`src/rtl/demux_router_if.sv`:
```
// rtl/demux_router_if.sv - stream bundle between a single producer, the demux router and its lane consumers
interface demux_router_if #(
    parameter int WIDTH   = 32,
    parameter int NUM_OUT = 2,
    parameter int SEL_W   = 1
);
    logic                     in_valid;
    logic                     in_ready;
    logic [WIDTH-1:0]         in_data;
    logic [SEL_W-1:0]         in_sel;
    logic [NUM_OUT-1:0]       out_valid;
    logic [NUM_OUT-1:0]       out_ready;
    logic [NUM_OUT*WIDTH-1:0] out_data;
    logic                     err_sel;
    logic [7:0]               drop_count;

    // Producer and consumers seen from outside the router
    modport master (
        output in_valid, in_data, in_sel, out_ready,
        input  in_ready, out_valid, out_data, err_sel, drop_count
    );

    // Router side
    modport slave (
        input  in_valid, in_data, in_sel, out_ready,
        output in_ready, out_valid, out_data, err_sel, drop_count
    );
endinterface

```
`src/rtl/demux_router.sv`:
```
// rtl/demux_router.sv - registered 1-to-NUM_OUT stream demultiplexer with 2-entry buffer per lane
module demux_router #(
    parameter int WIDTH   = 32,
    parameter int NUM_OUT = 2,
    parameter int SEL_W   = 1
) (
    input  logic          clk_i,
    input  logic          reset_i,
    demux_router_if.slave bus_io
);
    typedef enum logic [1:0] {
        LANE_EMPTY = 2'd0,
        LANE_ONE   = 2'd1,
        LANE_TWO   = 2'd2
    } lane_state_e;

    lane_state_e        state_q [NUM_OUT];
    lane_state_e        state_d [NUM_OUT];
    logic [WIDTH-1:0]   head_q  [NUM_OUT];
    logic [WIDTH-1:0]   head_d  [NUM_OUT];
    logic [WIDTH-1:0]   tail_q  [NUM_OUT];
    logic [WIDTH-1:0]   tail_d  [NUM_OUT];
    logic [NUM_OUT-1:0] valid_q;
    logic [NUM_OUT-1:0] valid_d;
    logic               err_q;
    logic               err_d;
    logic [7:0]         drop_q;
    logic [7:0]         drop_d;

    logic [NUM_OUT-1:0] sel_hit;
    logic [NUM_OUT-1:0] lane_full;
    logic [NUM_OUT-1:0] push;
    logic [NUM_OUT-1:0] pop;
    logic               sel_drop;
    logic               ready;
    logic               accept;

    // Decode the target lane; readiness uses registered occupancy only, never out_ready
    always_comb begin
        sel_hit   = '0;
        lane_full = '0;
        for (int i = 0; i < NUM_OUT; i++) begin
            sel_hit[i]   = (bus_io.in_sel == SEL_W'(i));
            lane_full[i] = (state_q[i] == LANE_TWO);
        end
        // A select matching no lane is the drop path: always accepted, then discarded
        sel_drop = ~|sel_hit;
        ready    = sel_drop | (|(sel_hit & ~lane_full));
        accept   = bus_io.in_valid & ready;
        push     = {NUM_OUT{accept}} & sel_hit;
        pop      = valid_q & bus_io.out_ready;
    end

    // Per-lane occupancy machine plus head/tail data movement and drop accounting
    always_comb begin
        state_d = state_q;
        head_d  = head_q;
        tail_d  = tail_q;
        valid_d = '0;
        for (int i = 0; i < NUM_OUT; i++) begin
            case (state_q[i])
                LANE_EMPTY: begin
                    if (push[i]) begin
                        head_d[i]  = bus_io.in_data;
                        state_d[i] = LANE_ONE;
                    end
                end
                LANE_ONE: begin
                    if (push[i] && pop[i]) begin
                        // Old head leaves as the new word arrives, so it lands directly in the head
                        head_d[i] = bus_io.in_data;
                    end else if (push[i]) begin
                        tail_d[i]  = bus_io.in_data;
                        state_d[i] = LANE_TWO;
                    end else if (pop[i]) begin
                        state_d[i] = LANE_EMPTY;
                    end
                end
                LANE_TWO: begin
                    if (pop[i]) begin
                        head_d[i]  = tail_q[i];
                        state_d[i] = LANE_ONE;
                    end
                end
                default: state_d[i] = LANE_EMPTY;
            endcase
            valid_d[i] = (state_d[i] != LANE_EMPTY);
        end
        err_d  = accept & sel_drop;
        drop_d = (err_d && (drop_q != 8'hFF)) ? drop_q + 8'd1 : drop_q;
    end

    // State registers; reset discards every buffered word
    always_ff @(posedge clk_i) begin
        if (reset_i) begin
            for (int i = 0; i < NUM_OUT; i++) begin
                state_q[i] <= LANE_EMPTY;
                head_q[i]  <= '0;
                tail_q[i]  <= '0;
            end
            valid_q <= '0;
            err_q   <= 1'b0;
            drop_q  <= '0;
        end else begin
            state_q <= state_d;
            head_q  <= head_d;
            tail_q  <= tail_d;
            valid_q <= valid_d;
            err_q   <= err_d;
            drop_q  <= drop_d;
        end
    end

    assign bus_io.in_ready   = ready;
    assign bus_io.out_valid  = valid_q;
    assign bus_io.err_sel    = err_q;
    assign bus_io.drop_count = drop_q;

    for (genvar g = 0; g < NUM_OUT; g++) begin : g_out
        assign bus_io.out_data[g*WIDTH +: WIDTH] = head_q[g];
    end
endmodule
```
`src/flat_wrapper.sv`:
```
// flat-port wrapper written by rule: the top's interface ports become plain ports
module demux_router_flat 
#(
    parameter int WIDTH   = 32,
    parameter int NUM_OUT = 2,
    parameter int SEL_W   = 1
)
  (clk_i, reset_i, bus_io_in_valid, bus_io_in_data, bus_io_in_sel, bus_io_out_ready, bus_io_in_ready, bus_io_out_valid, bus_io_out_data, bus_io_err_sel, bus_io_drop_count);
  demux_router_if #(.WIDTH(WIDTH), .NUM_OUT(NUM_OUT), .SEL_W(SEL_W)) bus_io_i ();
  input  logic clk_i;
  input  logic reset_i;
  input wire logic [$bits(bus_io_i.in_valid)-1:0] bus_io_in_valid;
  input wire logic [$bits(bus_io_i.in_data)-1:0] bus_io_in_data;
  input wire logic [$bits(bus_io_i.in_sel)-1:0] bus_io_in_sel;
  input wire logic [$bits(bus_io_i.out_ready)-1:0] bus_io_out_ready;
  output wire logic [$bits(bus_io_i.in_ready)-1:0] bus_io_in_ready;
  output wire logic [$bits(bus_io_i.out_valid)-1:0] bus_io_out_valid;
  output wire logic [$bits(bus_io_i.out_data)-1:0] bus_io_out_data;
  output wire logic [$bits(bus_io_i.err_sel)-1:0] bus_io_err_sel;
  output wire logic [$bits(bus_io_i.drop_count)-1:0] bus_io_drop_count;
  assign bus_io_i.in_valid = bus_io_in_valid;
  assign bus_io_i.in_data = bus_io_in_data;
  assign bus_io_i.in_sel = bus_io_in_sel;
  assign bus_io_i.out_ready = bus_io_out_ready;
  assign bus_io_in_ready = bus_io_i.in_ready;
  assign bus_io_out_valid = bus_io_i.out_valid;
  assign bus_io_out_data = bus_io_i.out_data;
  assign bus_io_err_sel = bus_io_i.err_sel;
  assign bus_io_drop_count = bus_io_i.drop_count;
  demux_router #(.WIDTH(WIDTH), .NUM_OUT(NUM_OUT), .SEL_W(SEL_W)) u_core (.clk_i(clk_i), .reset_i(reset_i), .bus_io(bus_io_i));
endmodule
```
`config.mk`:
```
export PLATFORM = asap7
export DESIGN_NAME = demux_router_flat
export DESIGN_NICKNAME = d
export VERILOG_FILES = /design/src/rtl/demux_router_if.sv /design/src/rtl/demux_router.sv /design/src/flat_wrapper.sv
export SDC_FILE = /design/constraint.sdc
export NUM_CORES = 1
export LEC_CHECK = 0
export BUFFER_PORTS_ARGS = -buffer_cell BUFx2_ASAP7_75t_R
export CAP_MARGIN = 20
export CELL_PAD_IN_SITES_DETAIL_PLACEMENT = 2
export CELL_PAD_IN_SITES_GLOBAL_PLACEMENT = 2
export CORE_AREA = 1 1 18.5 18.7
export CORNER = BC
export DETAILED_ROUTE_END_ITERATION = 8
export DIE_AREA = 0 0 19.5 19.7
export GPL_ROUTABILITY_DRIVEN = 0
export HOLD_SLACK_MARGIN = 8.0
export PLACE_DENSITY = 0.78
export SETUP_SLACK_MARGIN = 30.0
export SLEW_MARGIN = 20
export SYNTH_ARGS = -nofsm -noshare
export SYNTH_HDL_FRONTEND = slang
export SYNTH_SLANG_ARGS = --single-unit
```
`constraint.sdc`:
```
# times in ps, capacitances in fF
create_clock -name clk_i -period 180 [get_ports clk_i]
set_input_delay 27 -clock clk_i [delete_from_list [all_inputs] [get_ports clk_i]]
set_output_delay 27 -clock clk_i [all_outputs]
set_load 3 [all_outputs]
```
==> results of run 1 <==
-- layout by cell type, fill, tap and decap left out, types with 2 or more instances in the layout --
cell type and n:
BUFx3 145, BUFx12f 4, OAI21x1 2, AND5x2 13, AO21x1 102, INVx5 2
BUFx6f 73, OA211x2 160, DFFHQNx2 2, BUFx10 16, NOR2x2 2, INVx3 4
INVx2 8, AND5x1 19, BUFx24 3, TIELOx1 9, OA21x2 4, BUFx12 3
OR3x1 33, DFFHQNx1 132, OR4x2 2, NOR2x1 32, BUFx2 113, INVx4 3
BUFx4f 6, INVx1 125, AO211x2 2, AO21x2 33, AOI21x1 5, NAND2x1 37
NAND2x2 3
-- cell usage after synthesis (all sizes together) --
library cell    n
OA211         160
INV           137
AO21          135
DFFHQN        134
BUF            94
NAND2          40
NOR2           34
OR3            34
AND5           32
AOI21           5
OA21            4
AND3            2
NAND3           2
OAI21           2
OR4             2
AO211           1
OR5             1
TIELO           1
-- stage by stage --
step / TNS (ps) / utilization, % / total power [uW] / instances / cell area, sq um
CTS: -252 / 43.6 / 3310 / 1209 / 133
global placement: 0 / 35.9 / 1770 / 1019 / 110
global route: -950 / 45.2 / 3420 / 1235 / 138
finish: -544 / 45.2 / 3350 / 1235 / 138
detailed placement: 0 / 35.9 / 1770 / 1019 / 110
floorplan: 0 / - / 1670 / 828 / 101
-- area by class of cell --
class                      count  share of cell area [%]
clock buffer                  25                    4.03
tap                          130                    2.74
inverter                     137                    4.53
tie                            9                   0.285
clock inverter                 6                   0.390
timing repair buffer         339                    24.0
sequential                   134                    28.3
multi-input combinational    455                    35.8
-- worst paths after layout --
| path | endpoint | from |
|---|---|---|
| worst min register to register | u_core.tail_q[33] | u_core.tail_q[33] |
| worst min-delay path | u_core.tail_q[26] | bus_io_in_data[26] |
| worst max-delay path | bus_io_in_ready | u_core.state_q[2] |
| worst max register to register | u_core.bus_io.out_data[2] | u_core.state_q[3] |
-- state kept, by name, indices dropped and copies added (netlist names) --
register	count
u_core.state_q	4
u_core.bus_io.out_data	64
u_core.bus_io.out_valid	2
u_core.tail_q	64
-- layer usage --
| layer | global-route usage (%) | up-vias |
|---|---|---|
| M7 | 0 | - |
| M6 | 0 | 0 |
| M5 | 1.97 | 0 |
| M4 | 1.97 | 84 |
| M3 | 22.5 | 461 |
| M2 | 22.9 | 5084 |
| M1 | - | 3386 |
-- critical path: cells and delay by family (launching register included) --
family                 cells  cell delay, ps
flip-flops                 1              49
AND/OR/NAND/NOR            1              22
AO/OA/AOI/OAI              1              15
buffers and inverters      2              21
-- kinds of logic after synthesis --
group / synth area share, %
compound gates: 32.5
buf+inv: 14.0
simple gates: 14.3
flops: 39.2
other cells: 0.0439
-- timing repair --
action,CTS,global route
gates resized for setup,165,32
setup buffers,59,26
cloned,30,0
endpoints found under the hold margin,69,0
pin swaps,24,13
hold buffers,70,0
setup endpoints to repair,197,200
-- power breakdown --
| part | leakage (uW) | switching (uW) | internal [uW] |
|---|---|---|---|
| Sequential | 0.0221 | 29.3 | 1210 |
| Combinational | 0.0740 | 328 | 372 |
| Clock | 0.00580 | 512 | 899 |
| Total | 0.102 | 869 | 2480 |
==> impl_metrics.env, run 1 <==
export IMPL_htree_levels=4
export IMPL_setup_viol=94
export IMPL_top_layer="M5"
export IMPL_hold_ws_ps=13.2
export IMPL_synthCells=820
export IMPL_initialDrtViolationCount=203
export IMPL_grt_pass1_wl_um=4910
export IMPL_crit_chain="INVx4, OR3x1, OA21x2, BUFx6f"
export IMPL_die_w_um=19.5
export IMPL_grt_pass1_vias=8658
export IMPL_route_detailed_drc=0
export IMPL_max_freq_ghz=5.07
export IMPL_n_antenna_cell=0
export IMPL_layout_drive_gt1_share_pct=54.9
export IMPL_layout_min_cycle_time_ps=197
export IMPL_clkSinkCount=134
export IMPL_violations="setup timing"
export IMPL_m2Wirelength_um=1310
export IMPL_synthTopCellsByArea="DFFHQNx1 39%, OA211x2 19%, AO21x1 9.0%"
export IMPL_die_h_um=19.7
export IMPL_finalCritPeriodShare_pct=110
export IMPL_rsz0062_at_grt="yes"
export IMPL_synth_seq_cells=134
export IMPL_nets=1131
export IMPL_via_per_inst=7.30
export IMPL_syn_area_sq_um=99.7
export IMPL_yosysTopAreaCell="DFFHQNx1"
export IMPL_cts_tree="built"
export IMPL_ff2ff_setup_slack_ps=-14
export IMPL_synth_top_area_share_pct=39.2
export IMPL_post_dp_hpwl_um=1810
export IMPL_initial_core_util_pct=32.6
export IMPL_fin_ws_ps=-17.4
export IMPL_pin_count=114
export IMPL_ys_warn_count=1
export IMPL_m4WireLength_um=210
export IMPL_dr_wl_m3_um=1770
export IMPL_ys_seq_area_share_pct=39.2
export IMPL_rows=65
export IMPL_final_max_slew_viol_count=0
export IMPL_slowest_stage="DFFHQNx2"
export IMPL_numCtsBuffers=17
export IMPL_synth_cell_types=27
export IMPL_syn_to_final_growth_pct=38.7
export IMPL_clock_path_buffers=2
export IMPL_hold_viol_final=0
export IMPL_grt_max_degree=43
export IMPL_clk_latency_ps=63
export IMPL_cap_violations=0
export IMPL_p_leak_uw=0.102
export IMPL_critPathMaxStageDelay_ps=49
export IMPL_hold_depth=4
export IMPL_path_clk_slew_ps=13
export IMPL_relSlewSlack_pct=77.6
export IMPL_status="finished, violations left"
export IMPL_nFillCells=1943
export IMPL_ir_drop_uv=7870
export IMPL_powerDensity_mw_per_mm2=24200
export IMPL_hold_class="primary input to flop"
export IMPL_route_vias_total=9015
export IMPL_antenna_left=0
export IMPL_grt_overflow=0
export IMPL_cts_root_buffer="BUFx4"
export IMPL_die_area_sq_um=384
export IMPL_worst_pin_slew_ps=71.7
export IMPL_regArea_sq_um=39.1
export IMPL_synth_area_per_cell_sq_um=0.122
export IMPL_worstSetupEndpointType="output pin"
export IMPL_reg2reg_depth=7
export IMPL_multiInputGateArea_sq_um=49.5
export IMPL_dpl_worst_slack_ps=3.33
export IMPL_criticalPathCategory="flop to output pin"
export IMPL_path_max_fanout=3
export IMPL_dr_pass1_iters=4
export IMPL_coreArea_sq_um=306
export IMPL_wire_per_inst_um=2.72
export IMPL_worstPathRequired_ps=153
export IMPL_cp_arrival_ps=170
export IMPL_portBuffers=104
export IMPL_skew_ps=4.87
export IMPL_start_kind="flop"
export IMPL_drt_total_wl_um=3360
export IMPL_grt_util_all_layers_pct=10.3
No activity file was read; power rests on OpenSTA's default activity.
==> inputs of run 2 (changes only) <==
==> constraint.sdc (replaced) <==
# times in ps, capacitances in fF
create_clock -name clk_i -period 180 [get_ports clk_i]
set_input_delay 36 -clock clk_i [delete_from_list [all_inputs] [get_ports clk_i]]
set_output_delay 36 -clock clk_i [all_outputs]
set_load 3 [all_outputs]
==> impl_metrics.env, run 2 (same netlist as run 1, synthesis figures left out) <==
export IMPL_die_h_um=19.7
export IMPL_initial_core_util_pct=32.6
export IMPL_cp_arrival_ps=167
export IMPL_antenna_left=0
export IMPL_status="finished, violations left"
export IMPL_clkSinkCount=134
export IMPL_numCtsBuffers=17
export IMPL_m4WireLength_um=176
export IMPL_final_max_slew_viol_count=0
export IMPL_drt_total_wl_um=3210
export IMPL_portBuffers=104
export IMPL_relSlewSlack_pct=75.5
export IMPL_nets=1102
export IMPL_grt_max_degree=56
export IMPL_clock_path_buffers=2
export IMPL_cts_tree="built"
export IMPL_criticalPathCategory="flop to output pin"
export IMPL_fin_ws_ps=-22.8
export IMPL_wire_per_inst_um=2.66
export IMPL_pin_count=114
export IMPL_post_dp_hpwl_um=1820
export IMPL_grt_overflow=0
export IMPL_hold_class="primary input to flop"
export IMPL_final_util_pct=44.8
export IMPL_skew_ps=3.62
export IMPL_layout_cells_most_common_list="160 x OA211x2, 157 x BUFx3, 131 x DFFHQNx1"
export IMPL_clk_latency_ps=62
export IMPL_powerDensity_mw_per_mm2=23400
export IMPL_layout_drive_gt1_share_pct=54.7
export IMPL_worst_pin_slew_ps=78.4
export IMPL_cap_violations=0
export IMPL_nFillCells=1912
export IMPL_violations="setup timing"
export IMPL_p_leak_uw=0.102
export IMPL_post_place_cells=1020
export IMPL_grt_pass1_vias=8600
export IMPL_grt_util_all_layers_pct=9.85
export IMPL_coreArea_sq_um=306
export IMPL_setup_viol=61
export IMPL_worstPathRequired_ps=144
export IMPL_hold_viol_final=0
export IMPL_m2Wirelength_um=1240
export IMPL_syn_to_final_growth_pct=37.5
export IMPL_rsz0062_at_grt="yes"
export IMPL_layout_min_cycle_time_ps=203
export IMPL_route_detailed_drc=0
export IMPL_start_kind="flop"
export IMPL_dr_wl_m3_um=1740
export IMPL_dr_pass1_iters=4
export IMPL_rows=65
export IMPL_path_clk_slew_ps=12
export IMPL_cts_root_buffer="BUFx4"
export IMPL_initialDrtViolationCount=231
export IMPL_worstSetupEndpointType="output pin"
export IMPL_n_antenna_cell=0
export IMPL_htree_levels=4
export IMPL_die_area_sq_um=384
export IMPL_max_freq_ghz=4.93
export IMPL_finalCritPeriodShare_pct=113
export IMPL_die_w_um=19.5
export IMPL_stdcell_count=1206
export IMPL_route_vias_total=8880
export IMPL_final_common_cell="OA211x2"
export IMPL_path_max_fanout=2
export IMPL_ir_drop_uv=7530
export IMPL_grt_pass1_wl_um=4730
export IMPL_via_per_inst=7.36
-- run 2: cell count changes in the layout (fill, tap and decap cells not counted), sizes merged --
cell  previous run  this run
INV            143       145
BUF            364       333
-- run 2: area by class of cell --
class                   count  area, sq um  share of cell area (%)
multi-input cells         455         50.9                    37.1
flip-flops and latches    134         39.1                    28.5
repair buffers            310         31.1                    22.7
inverters                 137         6.28                    4.58
clock buffers              23         4.81                    3.51
well taps                 130         3.79                    2.77
clock inverters             8        0.700                   0.511
tie cells                   9        0.394                   0.287
-- run 2: worst paths after layout --
check	cells after the start	slack, ps	from	endpoint
hold / removal	3	11	bus_io_in_data[5]	u_core.tail_q[5]
setup / recovery	4	-23	u_core.state_q[3]	bus_io_in_ready
setup reg to reg	9	-11	u_core.state_q[3]	u_core.bus_io.out_data[24]
hold reg to reg	2	52	u_core.tail_q[50]	u_core.tail_q[50]
-- run 2: stage by stage --
step | TNS [ps] | power [uW] | setup slack [ps] | hold WS [ps] | instance area [sq um]
6_report | -320 | 3200 | -22.8 | 11.5 | 137
5_1_grt | -617 | 3270 | -28.5 | 8.26 | 137
4_1_cts | -178 | 3180 | -23.8 | 8.07 | 134
3_5_place_dp | -27.8 | 1780 | -2.02 | 51.5 | 110
3_3_place_gp | -2.01 | 1770 | -0.501 | 51.3 | 110
2_1_floorplan | 0 | 1670 | 7.96 | 47.1 | 102
-- run 2: critical path, stage by stage, from the launching register on --
cell and delay [ps]:
DFFHQNx1 39, BUFx3 17, OR3x1 18, OA21x2 15
BUFx6f 14
-- run 2: routing by layer --
| metal | global-route usage, % | vias to the layer above | share of wire, % |
|---|---|---|---|
| M5 | 1.64 | 0 | 1.9 |
| M7 | 0 | - | 0 |
| M4 | 2.28 | 80 | 5.5 |
| M2 | 21.0 | 5075 | 38 |
| M6 | 0 | 0 | 0 |
| M1 | - | 3328 | - |
| M3 | 22.3 | 397 | 54 |
-- run 2: power breakdown --
| part | switching, uW | leakage [uW] | internal (uW) | total (uW) |
|---|---|---|---|---|
| clock network | 506 | 0.00514 | 781 | 1290 |
| logic | 319 | 0.0743 | 356 | 675 |
| registers | 29.9 | 0.0221 | 1210 | 1240 |
-- run 2: timing repair --
item,in CTS,in global routing
resized for setup,184,21
gates cloned,28,3
hold endpoints to repair,34,3
endpoints found under the setup margin,199,201
hold buffers,35,3
pin swaps,33,44
setup buffers,64,22
==> inputs of run 3 (changes only) <==
Settings changed: CTS_CLUSTER_SIZE from default to 40, GPL_TIMING_DRIVEN from default to 0, SLEW_MARGIN 20 to default.
==> impl_metrics.env, run 3 (same netlist as run 1, synthesis figures left out) <==
export IMPL_worst_pin_slew_ps=50.2
export IMPL_die_w_um=19.5
export IMPL_route_vias_total=8846
export IMPL_grt_max_degree=17
export IMPL_regArea_sq_um=39.1
export IMPL_nets=1139
export IMPL_multiInputGateArea_sq_um=47.3
export IMPL_die_h_um=19.7
export IMPL_hold_viol_final=0
export IMPL_criticalPathCategory="flop to output pin"
export IMPL_worstSetupEndpointType="output pin"
export IMPL_top_usage_layer="M2"
export IMPL_power_frac_clock_pct=41.5
export IMPL_route_detailed_drc=0
export IMPL_worst_path_buf_inv=3
export IMPL_grt_overflow=0
export IMPL_dr_pass1_iters=5
export IMPL_htree_levels=4
export IMPL_critPathMaxStageDelay_ps=48
export IMPL_status="finished, violations left"
export IMPL_nFillCells=2007
export IMPL_grt_pass1_wl_um=4510
export IMPL_initialDrtViolationCount=270
export IMPL_cap_violations=0
export IMPL_pin_count=114
export IMPL_relSlewSlack_pct=84.3
export IMPL_p_leak_uw=0.102
export IMPL_drt_total_wl_um=3120
export IMPL_cpMostUsedCell="BUFx6f"
export IMPL_antenna_left=0
export IMPL_portBuffers=101
export IMPL_wire_per_inst_um=2.51
export IMPL_grt_pass1_vias=8279
export IMPL_dpl_worst_slack_ps=-12.8
export IMPL_final_common_cell="OA211x2"
export IMPL_slowest_stage="DFFHQNx2"
export IMPL_switching_share_pct=26.0
export IMPL_n_antenna_cell=0
export IMPL_grt_util_m3_pct=20.1
export IMPL_global_route_usage_m4_pct=2.44
export IMPL_final_util_pct=44.5
export IMPL_layout_cells_most_common_list="160 x OA211x2, 148 x BUFx3, 133 x DFFHQNx1"
export IMPL_fin_ws_ps=-29.5
export IMPL_numCtsBuffers=17
export IMPL_crit_chain="INVx4, NAND2x2, BUFx6f, OA21x2, BUFx6f"
export IMPL_start_kind="flop"
export IMPL_cts_root_buffer="BUFx4"
export IMPL_p_seq_share_pct=37.6
export IMPL_layout_min_cycle_time_ps=210
export IMPL_final_max_slew_viol_count=0
export IMPL_clkSinkCount=134
export IMPL_clk_latency_ps=62
export IMPL_finalCritPeriodShare_pct=116
export IMPL_setup_viol=128
export IMPL_cp_arrival_ps=174
export IMPL_max_freq_ghz=4.77
export IMPL_die_area_sq_um=384
export IMPL_p_int_uw=2440
export IMPL_postPlaceCellArea_sq_um=113
export IMPL_rows=65
export IMPL_grt_util_m2_pct=20.8
export IMPL_initial_core_util_pct=32.6
export IMPL_path_clk_slew_ps=12
export IMPL_pwr_share_comb_pct=20.9
export IMPL_clock_path_buffers=2
export IMPL_hold_class="primary input to flop"
export IMPL_rsz0062_at_grt="yes"
export IMPL_violations="setup timing"
export IMPL_post_dp_hpwl_um=1990
export IMPL_switchingPower_uw=855
export IMPL_via_per_inst=7.12
export IMPL_layout_drive_gt1_share_pct=53.5
export IMPL_crit_family="flip-flops"
export IMPL_powerDensity_mw_per_mm2=24200
export IMPL_coreArea_sq_um=306
export IMPL_worstPathRequired_ps=144
export IMPL_cts_tree="built"
export IMPL_path_max_fanout=2
export IMPL_stdcell_area_sq_um=136
export IMPL_syn_to_final_growth_pct=36.5
export IMPL_grt_util_all_layers_pct=9.41
export IMPL_skew_ps=3.42
export IMPL_ir_drop_uv=8300
==> run 3: changes by cell type in the layout (fill, tap and decap cells not counted), sizes merged <==
cell	delta
BUF	+37
NOR2	+1
AOI21	+1
INV	-1
AO211	-1
==> run 3: tightest hold or removal path: cells and delay by family <==
| family | cells | cell delay [ps] |
|---|---|---|
| compound gates | 1 | 22 |
| buf+inv | 2 | 26 |
==> run 3: area by class of cell <==
| type | instances | area share, % |
|---|---|---|
| buffer | 94 | 7.80 |
| clock buffer | 24 | 3.89 |
| clock inverter | 7 | 0.439 |
| inverter | 137 | 4.55 |
| multi-input combinational | 456 | 34.7 |
| sequential | 134 | 28.7 |
| tap | 130 | 2.78 |
| tie | 9 | 0.289 |
| timing repair buffer | 252 | 16.8 |
==> run 3: path summary, 6_finish.rpt <==
check / start / to / slack [ps] / cells past startpoint
worst max register to register: u_core.state_q[1] / u_core.bus_io.out_data[55] / -18 / 8
worst min-delay path: bus_io_in_data[24] / u_core.tail_q[24] / 11 / 3
worst min register to register: u_core.tail_q[34] / u_core.tail_q[34] / 52 / 2
worst max-delay path: u_core.state_q[1] / bus_io_in_ready / -30 / 5
==> run 3: through the flow <==
step	hold WS, ps	std cells	setup TNS (ps)	power, uW
floorplan	47.1	828	0	1670
global placement	51.2	1059	-230	1790
detailed placement	51.4	1059	-241	1800
CTS	8.12	1194	-466	3240
global route	8.24	1243	-1675	3370
finish	10.6	1243	-1213	3290
==> run 3: repair_timing <==
item / in CTS / in global routing
pin swaps: 5 / 21
hold buffers: 39 / 6
cloned: 12 / 9
setup endpoints to repair: 195 / 201
resized for setup: 116 / 52
setup buffers: 53 / 34
endpoints found under the hold margin: 37 / 6
==> run 3: routing by layer <==
metal,routed length (um),vias to the layer above
M1,-,3402
M2,1260,4949
M3,1600,414
M4,182,81
M5,71,0
M6,0,0
M7,0,-
==> run 3: power groups by stage <==
stage                     Clock, uW  Combinational (uW)  Sequential [uW]
after global placement            0                 518             1280
after global routing           1410                 717             1240
final                          1370                 689             1240
after detailed placement          0                 520             1280
after CTS                      1370                 627             1240
after floorplan                   0                 395             1270
